**config.mk**
```make
export PLATFORM = ihp-sg13g2
export DESIGN_NAME = mem_bus_arbiter_flat
export DESIGN_NICKNAME = d
export VERILOG_FILES = /design/src/rtl/mem_bus_arbiter_if.sv /design/src/rtl/mem_bus_arbiter.sv /design/src/flat_wrapper.sv
export SDC_FILE = /design/constraint.sdc
export NUM_CORES = 1
export LEC_CHECK = 0
export ABC_AREA = 1
export BUFFER_PORTS_ARGS = -buffer_cell sg13g2_buf_2
export CELL_PAD_IN_SITES_DETAIL_PLACEMENT = 1
export CELL_PAD_IN_SITES_GLOBAL_PLACEMENT = 1
export CORE_ASPECT_RATIO = 0.8
export CORE_MARGIN = 18
export CORE_UTILIZATION = 29
export CTS_CLUSTER_SIZE = 4
export DETAILED_ROUTE_END_ITERATION = 8
export PLACE_DENSITY_LB_ADDON = 0.1
export SETUP_SLACK_MARGIN = 0.5
export SLEW_MARGIN = 20
export SYNTH_ARGS = -nofsm -noshare
export SYNTH_HDL_FRONTEND = slang
export SYNTH_SLANG_ARGS = --single-unit
```
**constraint.sdc**
```tcl
create_clock -name clk -period 1.2 [get_ports clk]
set_input_delay 0.06 -clock clk [delete_from_list [all_inputs] [get_ports clk]]
set_output_delay 0.06 -clock clk [all_outputs]
set_load 0.005 [all_outputs]
```
**src/rtl/mem_bus_arbiter_if.sv**
```systemverilog
// Cache-side and bus-side signal bundle of the memory bus arbiter.
// The slave modport is the arbiter's view; master is the surrounding caches and bus pins.
interface mem_bus_arbiter_if #(
   parameter int BUS_DATA_WIDTH = 64,
   parameter int BUS_TAG_WIDTH  = 13,
   parameter int ADDR_WIDTH     = 64,
   parameter int BEAT_WIDTH     = 3
);
   logic                      ic_mreq;
   logic [ADDR_WIDTH-1:0]     ic_maddr;
   logic                      ic_mgnt;
   logic                      ic_mvalid;
   logic [BUS_DATA_WIDTH-1:0] ic_mdata;
   logic                      ic_mdone;

   logic                      dc_mreq;
   logic                      dc_mwe;
   logic [ADDR_WIDTH-1:0]     dc_maddr;
   logic [BEAT_WIDTH-1:0]     dc_wbeat;
   logic [BUS_DATA_WIDTH-1:0] dc_mwdata;
   logic                      dc_mgnt;
   logic                      dc_mvalid;
   logic [BUS_DATA_WIDTH-1:0] dc_mdata;
   logic                      dc_mdone;

   logic                      bus_reqcyc;
   logic [BUS_DATA_WIDTH-1:0] bus_req;
   logic [BUS_TAG_WIDTH-1:0]  bus_reqtag;
   logic                      bus_reqack;
   logic                      bus_respcyc;
   logic [BUS_DATA_WIDTH-1:0] bus_resp;
   logic [BUS_TAG_WIDTH-1:0]  bus_resptag;
   logic                      bus_respack;

   modport slave (
      input  ic_mreq, ic_maddr, dc_mreq, dc_mwe, dc_maddr, dc_mwdata,
             bus_reqack, bus_respcyc, bus_resp, bus_resptag,
      output ic_mgnt, ic_mvalid, ic_mdata, ic_mdone,
             dc_wbeat, dc_mgnt, dc_mvalid, dc_mdata, dc_mdone,
             bus_reqcyc, bus_req, bus_reqtag, bus_respack
   );

   modport master (
      output ic_mreq, ic_maddr, dc_mreq, dc_mwe, dc_maddr, dc_mwdata,
             bus_reqack, bus_respcyc, bus_resp, bus_resptag,
      input  ic_mgnt, ic_mvalid, ic_mdata, ic_mdone,
             dc_wbeat, dc_mgnt, dc_mvalid, dc_mdata, dc_mdone,
             bus_reqcyc, bus_req, bus_reqtag, bus_respack
   );
endinterface

```
**src/rtl/mem_bus_arbiter.sv**
```systemverilog
// Round-robin owner of the external memory bus for I-cache fills and D-cache fills/writebacks.
// One 64B line transaction at a time; response beats are routed to the owner by tag.
module mem_bus_arbiter #(
   parameter int BUS_DATA_WIDTH = 64,
   parameter int BUS_TAG_WIDTH  = 13,
   parameter int BEATS          = 8
) (
   input  logic             clk,
   input  logic             reset,
   mem_bus_arbiter_if.slave io_bus
);
   localparam int ADDR_W   = 64;
   localparam int BEAT_W   = $clog2(BEATS);
   localparam int LINE_OFF = $clog2(BEATS * BUS_DATA_WIDTH / 8);
   localparam logic [BEAT_W-1:0] LAST_BEAT = BEAT_W'(BEATS - 1);
   localparam logic [ADDR_W-1:0] LINE_MASK = ~((ADDR_W'(1) << LINE_OFF) - ADDR_W'(1));

   typedef enum logic [1:0] {S_IDLE, S_ADDR, S_WDATA, S_RESP} state_t;

   state_t              r_state;
   logic                r_owner;       // 0 = I-cache, 1 = D-cache
   logic                r_dir;         // 1 = writeback
   logic                r_last_grant;
   logic                r_ic_mgnt;
   logic                r_dc_mgnt;
   logic [ADDR_W-1:0]   r_addr;
   logic [BEAT_W-1:0]   r_beat;

   logic                     w_grant_ic;
   logic                     w_grant_dc;
   logic                     w_last;
   logic                     w_accept;
   logic [BUS_TAG_WIDTH-1:0] w_tag;

   // On a tie the requester that did not win last time goes first.
   assign w_grant_ic = io_bus.ic_mreq && (!io_bus.dc_mreq || r_last_grant);
   assign w_grant_dc = io_bus.dc_mreq && (!io_bus.ic_mreq || !r_last_grant);
   assign w_tag      = {r_dir, {(BUS_TAG_WIDTH-2){1'b0}}, r_owner};
   assign w_last     = (r_beat == LAST_BEAT);
   assign w_accept   = (r_state == S_RESP) && io_bus.bus_respcyc &&
                       (io_bus.bus_resptag == w_tag);

   // NOTE: state registers use non-blocking assignments so every flop samples pre-edge values.
   always_ff @(posedge clk) begin
      if (reset) begin
         r_state      <= S_IDLE;
         r_owner      <= 1'b0;
         r_dir        <= 1'b0;
         r_last_grant <= 1'b1;
         r_ic_mgnt    <= 1'b0;
         r_dc_mgnt    <= 1'b0;
         r_addr       <= '0;
         r_beat       <= '0;
      end else begin
         r_ic_mgnt <= 1'b0;
         r_dc_mgnt <= 1'b0;
         case (r_state)
            S_IDLE: begin
               if (w_grant_ic) begin
                  r_owner      <= 1'b0;
                  r_dir        <= 1'b0;
                  r_addr       <= io_bus.ic_maddr & LINE_MASK;
                  r_ic_mgnt    <= 1'b1;
                  r_last_grant <= 1'b0;
                  r_state      <= S_ADDR;
               end else if (w_grant_dc) begin
                  r_owner      <= 1'b1;
                  r_dir        <= io_bus.dc_mwe;
                  r_addr       <= io_bus.dc_maddr & LINE_MASK;
                  r_dc_mgnt    <= 1'b1;
                  r_last_grant <= 1'b1;
                  r_state      <= S_ADDR;
               end
            end
            S_ADDR: begin
               if (io_bus.bus_reqack) begin
                  r_beat  <= '0;
                  r_state <= r_dir ? S_WDATA : S_RESP;
               end
            end
            S_WDATA: begin
               if (w_last) begin
                  r_beat  <= '0;
                  r_state <= S_IDLE;
               end else begin
                  r_beat <= r_beat + BEAT_W'(1);
               end
            end
            S_RESP: begin
               if (w_accept) begin
                  if (w_last) begin
                     r_beat  <= '0;
                     r_state <= S_IDLE;
                  end else begin
                     r_beat <= r_beat + BEAT_W'(1);
                  end
               end
            end
            default: r_state <= S_IDLE;
         endcase
      end
   end

   // NOTE: every combinational output gets a default first so no latch is inferred.
   always_comb begin
      io_bus.ic_mgnt     = r_ic_mgnt;
      io_bus.dc_mgnt     = r_dc_mgnt;
      io_bus.bus_reqcyc  = 1'b0;
      io_bus.bus_req     = '0;
      io_bus.bus_reqtag  = '0;
      io_bus.dc_wbeat    = '0;
      io_bus.bus_respack = w_accept;
      io_bus.ic_mvalid   = w_accept && !r_owner;
      io_bus.dc_mvalid   = w_accept && r_owner;
      io_bus.ic_mdata    = (w_accept && !r_owner) ? io_bus.bus_resp : '0;
      io_bus.dc_mdata    = (w_accept && r_owner)  ? io_bus.bus_resp : '0;
      io_bus.ic_mdone    = w_accept && !r_owner && w_last;
      io_bus.dc_mdone    = w_accept && r_owner && w_last;

      case (r_state)
         S_ADDR: begin
            io_bus.bus_reqcyc = 1'b1;
            io_bus.bus_req    = r_addr;
            io_bus.bus_reqtag = w_tag;
         end
         S_WDATA: begin
            io_bus.bus_reqcyc = 1'b1;
            io_bus.bus_req    = io_bus.dc_mwdata;
            io_bus.bus_reqtag = w_tag;
            io_bus.dc_wbeat   = r_beat;
            io_bus.dc_mdone   = w_last;
         end
         default: ;
      endcase
   end
endmodule

```
**src/flat_wrapper.sv**
```systemverilog
// flat-port wrapper written by rule: the top's interface ports become plain ports
module mem_bus_arbiter_flat 
#(
   parameter int BUS_DATA_WIDTH = 64,
   parameter int BUS_TAG_WIDTH  = 13,
   parameter int BEATS          = 8
)
  (clk, reset, io_bus_ic_mreq, io_bus_ic_maddr, io_bus_dc_mreq, io_bus_dc_mwe, io_bus_dc_maddr, io_bus_dc_mwdata, io_bus_bus_reqack, io_bus_bus_respcyc, io_bus_bus_resp, io_bus_bus_resptag, io_bus_ic_mgnt, io_bus_ic_mvalid, io_bus_ic_mdata, io_bus_ic_mdone, io_bus_dc_wbeat, io_bus_dc_mgnt, io_bus_dc_mvalid, io_bus_dc_mdata, io_bus_dc_mdone, io_bus_bus_reqcyc, io_bus_bus_req, io_bus_bus_reqtag, io_bus_bus_respack);
  mem_bus_arbiter_if #(.BUS_DATA_WIDTH(BUS_DATA_WIDTH), .BUS_TAG_WIDTH(BUS_TAG_WIDTH)) io_bus_i ();
  input  logic clk;
  input  logic reset;
  input wire logic [$bits(io_bus_i.ic_mreq)-1:0] io_bus_ic_mreq;
  input wire logic [$bits(io_bus_i.ic_maddr)-1:0] io_bus_ic_maddr;
  input wire logic [$bits(io_bus_i.dc_mreq)-1:0] io_bus_dc_mreq;
  input wire logic [$bits(io_bus_i.dc_mwe)-1:0] io_bus_dc_mwe;
  input wire logic [$bits(io_bus_i.dc_maddr)-1:0] io_bus_dc_maddr;
  input wire logic [$bits(io_bus_i.dc_mwdata)-1:0] io_bus_dc_mwdata;
  input wire logic [$bits(io_bus_i.bus_reqack)-1:0] io_bus_bus_reqack;
  input wire logic [$bits(io_bus_i.bus_respcyc)-1:0] io_bus_bus_respcyc;
  input wire logic [$bits(io_bus_i.bus_resp)-1:0] io_bus_bus_resp;
  input wire logic [$bits(io_bus_i.bus_resptag)-1:0] io_bus_bus_resptag;
  output wire logic [$bits(io_bus_i.ic_mgnt)-1:0] io_bus_ic_mgnt;
  output wire logic [$bits(io_bus_i.ic_mvalid)-1:0] io_bus_ic_mvalid;
  output wire logic [$bits(io_bus_i.ic_mdata)-1:0] io_bus_ic_mdata;
  output wire logic [$bits(io_bus_i.ic_mdone)-1:0] io_bus_ic_mdone;
  output wire logic [$bits(io_bus_i.dc_wbeat)-1:0] io_bus_dc_wbeat;
  output wire logic [$bits(io_bus_i.dc_mgnt)-1:0] io_bus_dc_mgnt;
  output wire logic [$bits(io_bus_i.dc_mvalid)-1:0] io_bus_dc_mvalid;
  output wire logic [$bits(io_bus_i.dc_mdata)-1:0] io_bus_dc_mdata;
  output wire logic [$bits(io_bus_i.dc_mdone)-1:0] io_bus_dc_mdone;
  output wire logic [$bits(io_bus_i.bus_reqcyc)-1:0] io_bus_bus_reqcyc;
  output wire logic [$bits(io_bus_i.bus_req)-1:0] io_bus_bus_req;
  output wire logic [$bits(io_bus_i.bus_reqtag)-1:0] io_bus_bus_reqtag;
  output wire logic [$bits(io_bus_i.bus_respack)-1:0] io_bus_bus_respack;
  assign io_bus_i.ic_mreq = io_bus_ic_mreq;
  assign io_bus_i.ic_maddr = io_bus_ic_maddr;
  assign io_bus_i.dc_mreq = io_bus_dc_mreq;
  assign io_bus_i.dc_mwe = io_bus_dc_mwe;
  assign io_bus_i.dc_maddr = io_bus_dc_maddr;
  assign io_bus_i.dc_mwdata = io_bus_dc_mwdata;
  assign io_bus_i.bus_reqack = io_bus_bus_reqack;
  assign io_bus_i.bus_respcyc = io_bus_bus_respcyc;
  assign io_bus_i.bus_resp = io_bus_bus_resp;
  assign io_bus_i.bus_resptag = io_bus_bus_resptag;
  assign io_bus_ic_mgnt = io_bus_i.ic_mgnt;
  assign io_bus_ic_mvalid = io_bus_i.ic_mvalid;
  assign io_bus_ic_mdata = io_bus_i.ic_mdata;
  assign io_bus_ic_mdone = io_bus_i.ic_mdone;
  assign io_bus_dc_wbeat = io_bus_i.dc_wbeat;
  assign io_bus_dc_mgnt = io_bus_i.dc_mgnt;
  assign io_bus_dc_mvalid = io_bus_i.dc_mvalid;
  assign io_bus_dc_mdata = io_bus_i.dc_mdata;
  assign io_bus_dc_mdone = io_bus_i.dc_mdone;
  assign io_bus_bus_reqcyc = io_bus_i.bus_reqcyc;
  assign io_bus_bus_req = io_bus_i.bus_req;
  assign io_bus_bus_reqtag = io_bus_i.bus_reqtag;
  assign io_bus_bus_respack = io_bus_i.bus_respack;
  mem_bus_arbiter #(.BUS_DATA_WIDTH(BUS_DATA_WIDTH), .BUS_TAG_WIDTH(BUS_TAG_WIDTH), .BEATS(BEATS)) u_core (.clk(clk), .reset(reset), .io_bus(io_bus_i));
endmodule
```
-- Yosys cells after proc, flatten, opt, wreduce, memory -nomap -nowiden
Cells that the tools add are included.
- $add $sub $neg: 1
- eq/ne operators: 8
- mux-type cells: 26
- bitwise logic cells: 1
- reduce and logical (&&, ||, !) cells: 23
- operators by type and width (cell ; number):
    64-bit 2-to-1 mux ; 4
    64-bit one-hot mux with 2 select lines ; 1
    13-bit equality test ; 1
    13-bit 2-to-1 mux ; 1
    3-bit 2-to-1 mux ; 4
    2-bit 2-to-1 mux ; 5
    1-bit 2-to-1 mux ; 9
    3-bit one-hot mux with 3 select lines ; 1
    1-bit logical AND ; 8
    2-bit one-hot mux with 4 select lines ; 1
    3-bit AND reduction ; 2
    2-bit equality test (second input constant) ; 2
    1-bit zero test ; 4
    2-bit OR reduction ; 2
    3-bit by 1-bit adder with 3-bit output (second input constant) ; 1
    3-bit equality test (second input constant) ; 1
    3-bit by 1-bit inequality test with 1-bit output (second input constant) ; 1
    3-bit nonzero test ; 1
    3-bit OR reduction ; 1
    2-bit by 1-bit equality test with 1-bit output (second input constant) ; 1
    2-bit zero test ; 1
    1-bit logical OR ; 2
    2-bit by 1-bit inequality test with 1-bit output (second input constant) ; 1
    2-bit inequality test (second input constant) ; 1
    other kinds (3) ; 3
- register bits after elaboration: 74
- logic and storage cells: 67

-- Longest topological paths before layout
Gate-level depths: netlist of run 1.
- word-level depth: 6
- gate-level depth with buffers: 10
- gate-level depth less buffers: 10

-- Least setup slack after synthesis of run 1
Ideal clock, no wire load.
- kind: reg2out
- start point: register u_core.r_owner
- end point: output io_bus_dc_mdata[24]
- arrival: 0.918 ns
- required time: 1.140 ns
- path slack: 0.222 ns
- stages on the path, launching flop included: 9
- path buffers: 4
- cell sequence: dfrbpq_1 buf_8 xor2_1 or3_1 nand2b_1 buf_4 buf_8 buf_4 nor3_1
- longest elaborated chain between the ends: 4
- ends and longest elaborated chain (item ; line ; text):
    from (decl) ; mem_bus_arbiter.sv:21 ; logic r_owner;
    from (signal assigned) ; mem_bus_arbiter.sv:47 ; r_owner <= 1'b0;
    from (signal assigned) ; mem_bus_arbiter.sv:60 ; r_owner <= 1'b0;
    from (signal assigned) ; mem_bus_arbiter.sv:67 ; r_owner <= 1'b1;
    13-bit equality test ; mem_bus_arbiter.sv:41 ; (io_bus.bus_resptag == w_tag);
    1-bit logical AND ; mem_bus_arbiter.sv:40 ; assign w_accept = (r_state == S_RESP) && io_bus.bus_respcyc &&
    1-bit logical AND (*) ; mem_bus_arbiter.sv:116 ; io_bus.dc_mdata = (w_accept && r_owner) ? io_bus.bus_resp : '0;
    64-bit 2-to-1 mux (*) ; mem_bus_arbiter.sv:116 ;
    to (decl) ; flat_wrapper.sv:29 ; output wire logic [$bits(io_bus_i.dc_mdata)-1:0] io_bus_dc_mdata;
Every way passes the cells marked *; elsewhere a longest branch is shown, timed or not.

-- Worst setup path after layout of run 1
- start point: register u_core.r_state[1]
- end point: output io_bus_ic_mdata[37]
- longest elaborated chain between the ends: 5
- ends and longest elaborated chain (item ; line ; text):
    from (decl) ; mem_bus_arbiter.sv:20 ; state_t r_state;
    from (signal assigned) ; mem_bus_arbiter.sv:78 ; r_state <= r_dir ? S_WDATA : S_RESP;
    2-bit equality test ; mem_bus_arbiter.sv:40 ;
    1-bit logical AND (2 in series) ; mem_bus_arbiter.sv:40 ;
    1-bit logical AND ; mem_bus_arbiter.sv:115 ; io_bus.ic_mdata = (w_accept && !r_owner) ? io_bus.bus_resp : '0;
    64-bit 2-to-1 mux ; mem_bus_arbiter.sv:115 ;
    to (decl) ; flat_wrapper.sv:24 ; output wire logic [$bits(io_bus_i.ic_mdata)-1:0] io_bus_ic_mdata;
Every way passes these cells.

==> flow_metrics.env, run 1 <==
export IMPL_status="complete, but fails checks"
export IMPL_violations="max-fanout violations, negative setup slack"
export IMPL_dr_pass1_iters=5
export IMPL_hold_viol=0
export IMPL_dp_hpwl_mm=38.4
export IMPL_crit_type="reg2out"
export IMPL_final_nets=1896
export IMPL_areaGrowthSynthToFinish_pct=134
export IMPL_worstReg2RegEnd="u_core.r_dir"
export IMPL_drc=0
export IMPL_maxSlewHeadroom_pct=89.2
export IMPL_rr_startpoint="u_core.r_state[0]"
export IMPL_cap_violations=0
export IMPL_synthTopCellsByArea="dfrbpq_1 (34%), nor3_1 (12%), a221oi_1 (8.7%)"
export IMPL_yosysMostFrequentCell="inv_1"
export IMPL_powerDensity_nw_per_um2=726
export IMPL_cts_max_level=4
export IMPL_drive_gt1_share_pct=52.0
export IMPL_numCtsBuffers=17
export IMPL_synth_seq_cells=68
export IMPL_synth_cells=805
export IMPL_clk_latency_ns=0.30
export IMPL_multi_input_area_um2=5950
export IMPL_grt_max_degree=17
export IMPL_syn_avg_cell_area_um2=12.1
export IMPL_die_x_um=241
export IMPL_synthFlopType="dfrbpq_1"
export IMPL_num_io_pins=492
export IMPL_tightestPinTransition_ns=0.271
export IMPL_drtIter0Drc=836
export IMPL_syn_cell_area_um2=9730
export IMPL_setup_viol=269
export IMPL_rows=43
export IMPL_io_buffers=468
export IMPL_core_area_um2=33200
export IMPL_cts_clk_slew_worst_paths_ns=0.03
export IMPL_finalClockSkew_ns=0.00563
export IMPL_crit_fanout=8
export IMPL_grtUsageTotal_pct=14.2
export IMPL_pre_cts_slack_ns=-0.0831
export IMPL_vias_per_cell=5.85
export IMPL_postRouteAntennaNets=0
export IMPL_placed_area_um2=15400
export IMPL_routed_wl_mm=59.6
export IMPL_rsz0062_at_grt="yes"
export IMPL_ys_seq_area_share_pct=34.2
export IMPL_num_vias=9534
export IMPL_cp_start_kind="flip-flop"
export IMPL_num_fill_cells=2178
export IMPL_ys_types=23
export IMPL_cts_tree="built"
export IMPL_synth_warnings=1
export IMPL_fmax_ghz=0.668
export IMPL_antenna_found_initial=0
export IMPL_grt_pass1_vias=9199
export IMPL_antenna_cells=0
export IMPL_wl_per_cell_um=36.5
export IMPL_ff_latch_area_um2=3340
export IMPL_finalWeightedCongestion=0.609
export IMPL_taps=0
export IMPL_post_route_cell_area_um2=22800
export IMPL_finalPower_uw=16500
export IMPL_yosysTopAreaCell="dfrbpq_1"
export IMPL_r2r_slack_ns=-0.18
export IMPL_ff2ff_path_depth=13
export IMPL_vdd_drop_max_mv=64.6
export IMPL_crit_end="io_bus_ic_mdata[37]"
export IMPL_hold_path_class="in2reg"
export IMPL_period_needed_ns=1.50
export IMPL_fp_dieH_um=200
export IMPL_layout_setup_ws_ns=-0.297
export IMPL_leakagePower_uw=0.726
export IMPL_finalCritPeriodShare_pct=125
export IMPL_crit_required_ns=1.14
export IMPL_clk_path_buf_depth=2
export IMPL_grt_overflow_total=0
export IMPL_dieArea_um2=48100
export IMPL_drv_fanout=1
export IMPL_yosysTopAreaCellShare_pct=34.2
export IMPL_slew_viol_final=0
export IMPL_root_buffer="buf_8"
export IMPL_end_kind="primary output"
export IMPL_yosys_top_cells_count="inv_1 (135), nor3_1 (130), nand2_1 (75)"
export IMPL_grt_pass1_wl_mm=76.3
export IMPL_critPathLaunch="u_core.r_state[1]"
export IMPL_start_util_pct=29.3
export IMPL_arrival_ns=1.44
export IMPL_cts_sinks=68
-- what timing repair did --
item | 4_1_cts | 5_1_grt
hold buffers | 113 | 1
pin swaps | 52 | 56
endpoints found under the setup margin | 270 | 271
hold endpoints to repair | 60 | 1
gates cloned | 0 | 0
gates resized for setup | 310 | 143
setup buffers | 39 | 40
-- logic make-up (layout without fill, tap and decap cells) --
family,count (synthesis),after routing,synth area share [%]
xor gates and xnor gates,3,3,0.448
buffers and inverters,232,980,17.0
other,2,79,0.149
AOI/OAI and AO/OA,188,188,20.8
DFF,68,68,34.2
and+or+nand+nor,312,312,27.4
-- worst max-delay path, cell delays in order, from the launching register on --
cell and delay (ns):
dfrbpq_2 0.20, nand2_2 0.08, inv_2 0.06, o21ai_1 0.07, a21oi_1 0.10, nand2b_2 0.08
buf_8 0.12, buf_8 0.09, buf_16 0.08, buf_16 0.08, nor3_2 0.07, buf_2 0.12
-- power breakdown --
group          switching, uW  internal, uW
combinational           3960          5290
sequential               179          4160
clock                    917          2020
total                   5060         11500
-- state kept, by name, indices dropped and copies added, names as in the netlist --
name,cells
u_core.r_state,2
u_core.r_addr,58
u_core.r_owner,1
u_core.r_dir,1
u_core.r_last_grant,1
u_core.io_bus.ic_mgnt,1
u_core.io_bus.dc_mgnt,1
u_core.r_beat,3
-- worst min path at each step --
stage / from / endpoint / slack (ns) / depth (start not counted)
2_1_floorplan: io_bus_ic_mreq / u_core.io_bus.dc_mgnt / 0.14 / 1
3_3_place_gp: io_bus_ic_mreq / u_core.io_bus.dc_mgnt / 0.22 / 2
3_5_place_dp: io_bus_ic_mreq / u_core.io_bus.dc_mgnt / 0.23 / 2
4_1_cts: io_bus_ic_maddr[22] / u_core.r_addr[22] / 0.001 / 3
5_1_grt: io_bus_ic_maddr[17] / u_core.r_addr[17] / 0.007 / 3
6_report: io_bus_ic_maddr[24] / u_core.r_addr[24] / 0.01 / 3
-- layout by cell type (no fill, tap or decap), drive strengths merged --
| cell | instances |
|---|---|
| a21oi | 68 |
| a221oi | 58 |
| a22oi | 2 |
| buf | 717 |
| dfrbpq | 68 |
| dlygate4sd3 | 114 |
| inv | 149 |
| nand2 | 76 |
| nand2b | 4 |
| nand3 | 65 |
| nand4 | 4 |
| nor2 | 24 |
| nor2b | 8 |
| nor3 | 130 |
| o21ai | 60 |
| or3 | 1 |
| tiehi | 68 |
| tielo | 11 |
| xor2 | 3 |
-- layout make-up --
class                      instances  share of cell area (%)
clock inverter                    12                   0.287
timing repair buffer             814                    49.6
clock buffer                      17                    3.29
sequential                        68                    14.7
multi-input combinational        503                    26.1
tie                               79                    2.52
inverter                         137                    3.50
-- per-stage QoR --
| stage | utilization [%] | std cells | hold WS, ns | setup TNS [ns] |
|---|---|---|---|---|
| final | 68.6 | 1630 | 0.0149 | -42.42 |
| after global routing | 68.6 | 1630 | 0.00674 | -68.50 |
| after CTS | 63.1 | 1589 | 0.00128 | -33.95 |
| after detailed placement | 46.4 | 1408 | 0.226 | -0.486 |
| after global placement | 46.4 | 1408 | 0.221 | -0.120 |
| after floorplan | - | 882 | 0.135 | 0 |
-- routing by layer --
metal   vias up  track usage (%)  routed length, um
Metal3      414             19.6              22100
Metal4        4             1.04               3220
Metal1     4350                -                  -
Metal5        -                0                 10
Metal2     4766             38.5              34200
Note: power is estimated with default switching activity, not from simulation.
==> run 2: changes to the inputs <==
Settings changed: ABC_AREA 1 to unset, PLACE_DENSITY set to 0.89, PLACE_DENSITY_LB_ADDON 0.1 to unset.
==> run 2 against run 1 <==
  * The flow still finishes with violations (max-fanout violations, negative setup slack)
  * Die area down 1.4%
  * Sequential power down 14%
  * Worst hold slack improved by 0.033 ns
  * Utilization decreased by 9.4 points
  * Largest cell class unchanged
==> flow_metrics.env, run 2 <==
export IMPL_status="complete, but fails checks"
export IMPL_violations="max-fanout violations, negative setup slack"
export IMPL_wl_per_cell_um=32.7
export IMPL_grt_pass1_vias=7516
export IMPL_final_common_cell="buf_2"
export IMPL_num_io_pins=492
export IMPL_largest_reg_flops=58
export IMPL_crit_fanout=8
export IMPL_tightestPinTransition_ns=0.265
export IMPL_grt_pass1_wl_mm=60.4
export IMPL_wl_metal3_mm=18.3
export IMPL_postRouteAntennaNets=0
export IMPL_dieArea_um2=47400
export IMPL_vdd_drop_max_mv=11.5
export IMPL_fin_hold_ws_ns=0.0475
export IMPL_ff2ff_path_depth=12
export IMPL_dp_hpwl_mm=35.1
export IMPL_crit_type="reg2out"
export IMPL_ys_seq_area_share_pct=34.8
export IMPL_dr_wl_metal4_um=835
export IMPL_grt_max_degree=17
export IMPL_syn_cell_area_um2=9560
export IMPL_maxSlewHeadroom_pct=89.4
export IMPL_rr_startpoint="u_core.r_state[1]"
export IMPL_rows=42
export IMPL_synth_cells=708
export IMPL_r2r_slack_ns=-0.07
export IMPL_finalClockSkew_ns=0.00581
export IMPL_synthTopCellsByArea="dfrbpq_1 (35%), and2_1 (13%), mux2_1 (11%)"
export IMPL_largest_register="u_core.r_addr"
export IMPL_antenna_cells=0
export IMPL_start_util_pct=29.7
export IMPL_powerDensity_nw_per_um2=540
export IMPL_layout_setup_ws_ns=-0.229
export IMPL_cts_max_level=4
export IMPL_io_buffers=468
export IMPL_period_needed_ns=1.43
export IMPL_yosysMostFrequentCell="and2_1"
export IMPL_drc=0
export IMPL_end_kind="primary output"
export IMPL_final_cell_mix="buf_2 (486), and2_1 (139), inv_1 (75), tiehi (68), nor2_2 (65)"
export IMPL_numCtsBuffers=17
export IMPL_routed_wl_mm=45.4
export IMPL_grt_overflow_total=0
export IMPL_dr_pass1_iters=5
export IMPL_hold_path_class="in2reg"
export IMPL_synthFlopType="dfrbpq_1"
export IMPL_wl_metal2_mm=26.3
export IMPL_worstReg2RegEnd="u_core.r_addr[59]"
export IMPL_yosys_top_cells_count="and2_1 (141), nor2_1 (127), dfrbpq_1 (68)"
export IMPL_syn_avg_cell_area_um2=13.5
export IMPL_setup_viol=259
export IMPL_antenna_found_initial=0
export IMPL_core_area_um2=32200
export IMPL_cts_clk_slew_worst_paths_ns=0.03
export IMPL_cap_violations=0
export IMPL_finalCritPeriodShare_pct=119
export IMPL_yosysTopAreaCellShare_pct=34.8
export IMPL_crit_end="io_bus_ic_mdata[34]"
export IMPL_finalCoreUtilization_pct=59.2
export IMPL_slew_viol_final=0
export IMPL_cp_start_kind="flip-flop"
export IMPL_root_buffer="buf_8"
export IMPL_die_x_um=239
export IMPL_vias_per_cell=5.16
export IMPL_cts_sinks=68
export IMPL_synth_warnings=1
export IMPL_fmax_ghz=0.700
export IMPL_synth_seq_cells=68
export IMPL_post_route_cell_area_um2=19000
export IMPL_crit_required_ns=1.14
export IMPL_ys_types=30
export IMPL_grtUsageTotal_pct=11.4
export IMPL_critPathLaunch="u_core.r_dir"
export IMPL_final_nets=1655
export IMPL_yosysTopAreaCell="dfrbpq_1"
export IMPL_hold_viol=0
export IMPL_taps=0
export IMPL_leakagePower_uw=0.876
export IMPL_finalPower_uw=10300
export IMPL_num_vias=7170
export IMPL_areaGrowthSynthToFinish_pct=99.0
export IMPL_drtIter0Drc=385
export IMPL_finalWeightedCongestion=0.621
export IMPL_drv_fanout=1
export IMPL_clk_path_buf_depth=2
export IMPL_placed_area_um2=14700
export IMPL_reg_top3="u_core.r_addr x58, u_core.r_beat x3, u_core.r_state x2"
export IMPL_clk_latency_ns=0.29
export IMPL_rsz0062_at_grt="yes"
export IMPL_fp_dieH_um=198
export IMPL_cts_tree="built"
export IMPL_drive_gt1_share_pct=54.1
export IMPL_arrival_ns=1.37
export IMPL_num_fill_cells=2226
[run 2: how the worst min path moves through the flow]
| stage | startpoint | to | slack, ns | cells past startpoint |
|---|---|---|---|---|
| 2_1_floorplan | io_bus_dc_mwe | u_core.r_dir | 0.17 | 2 |
| 3_3_place_gp | reset | u_core.r_beat[0] | 0.25 | 2 |
| 3_5_place_dp | reset | u_core.r_beat[0] | 0.25 | 2 |
| 4_1_cts | io_bus_dc_mreq | u_core.io_bus.dc_mgnt | 0.02 | 4 |
| 5_1_grt | io_bus_dc_mreq | u_core.io_bus.dc_mgnt | 0.05 | 4 |
| 6_report | io_bus_bus_reqack | u_core.r_state[0] | 0.05 | 4 |
[run 2: critical path, cell delays in order, from the launching register on]
cell and delay [ns]:
dfrbpq_2 0.18, xnor2_1 0.10, nand2_2 0.08, nor3_2 0.10
and3_1 0.17, buf_8 0.11, buf_1 0.09, buf_8 0.08
and2_1 0.08, buf_2 0.08
[run 2: stage by stage]
stage / setup TNS, ns / instances / setup WS [ns]
floorplan: 0 / 785 / 0.0675
global placement: -6.61 / 1288 / -0.0933
detailed placement: -12.43 / 1290 / -0.150
CTS: -28.62 / 1373 / -0.241
global route: -50.93 / 1389 / -0.308
finish: -31.45 / 1389 / -0.229
[run 2: power by group]
| group | internal [uW] | switching [uW] |
|---|---|---|
| Combinational | 2100 | 1550 |
| Sequential | 3550 | 183 |
| Clock | 2020 | 875 |
| Total | 7670 | 2600 |
[run 2: area by class of cell]
type                            count  area (um2)  share of cell area (%)
Multi-Input combinational cell    500        5700                    29.9
Timing Repair Buffer              648        8240                    43.3
Clock buffer                       17         749                    3.94
Tie cell                           79         573                    3.01
Inverter                           65         372                    1.95
Sequential cell                    68        3340                    17.5
Clock inverter                     12        65.3                   0.343
[run 2: routing by layer]
| metal | track usage [%] | part of all wire, % |
|---|---|---|
| Metal4 | 0 | 1.8 |
| Metal5 | 0 | 0 |
| Metal2 | 29.4 | 58 |
| Metal3 | 17.4 | 40 |
[run 2: cell families after synthesis]
logic type	share of synthesized area, %
AO/OA/AOI/OAI	8.21
AND/OR/NAND/NOR	32.6
flip-flops	34.8
other	0.152
buffers and inverters	12.8
XOR/XNOR	0.304
multiplexers	11.0
[run 2: timing repair]
item                                    CTS  global route
endpoints found under the setup margin  270           271
hold buffers                              3             0
gates resized for setup                 207           153
pin swaps                               102            63
setup buffers                            51            16
hold endpoints to repair                  3             0
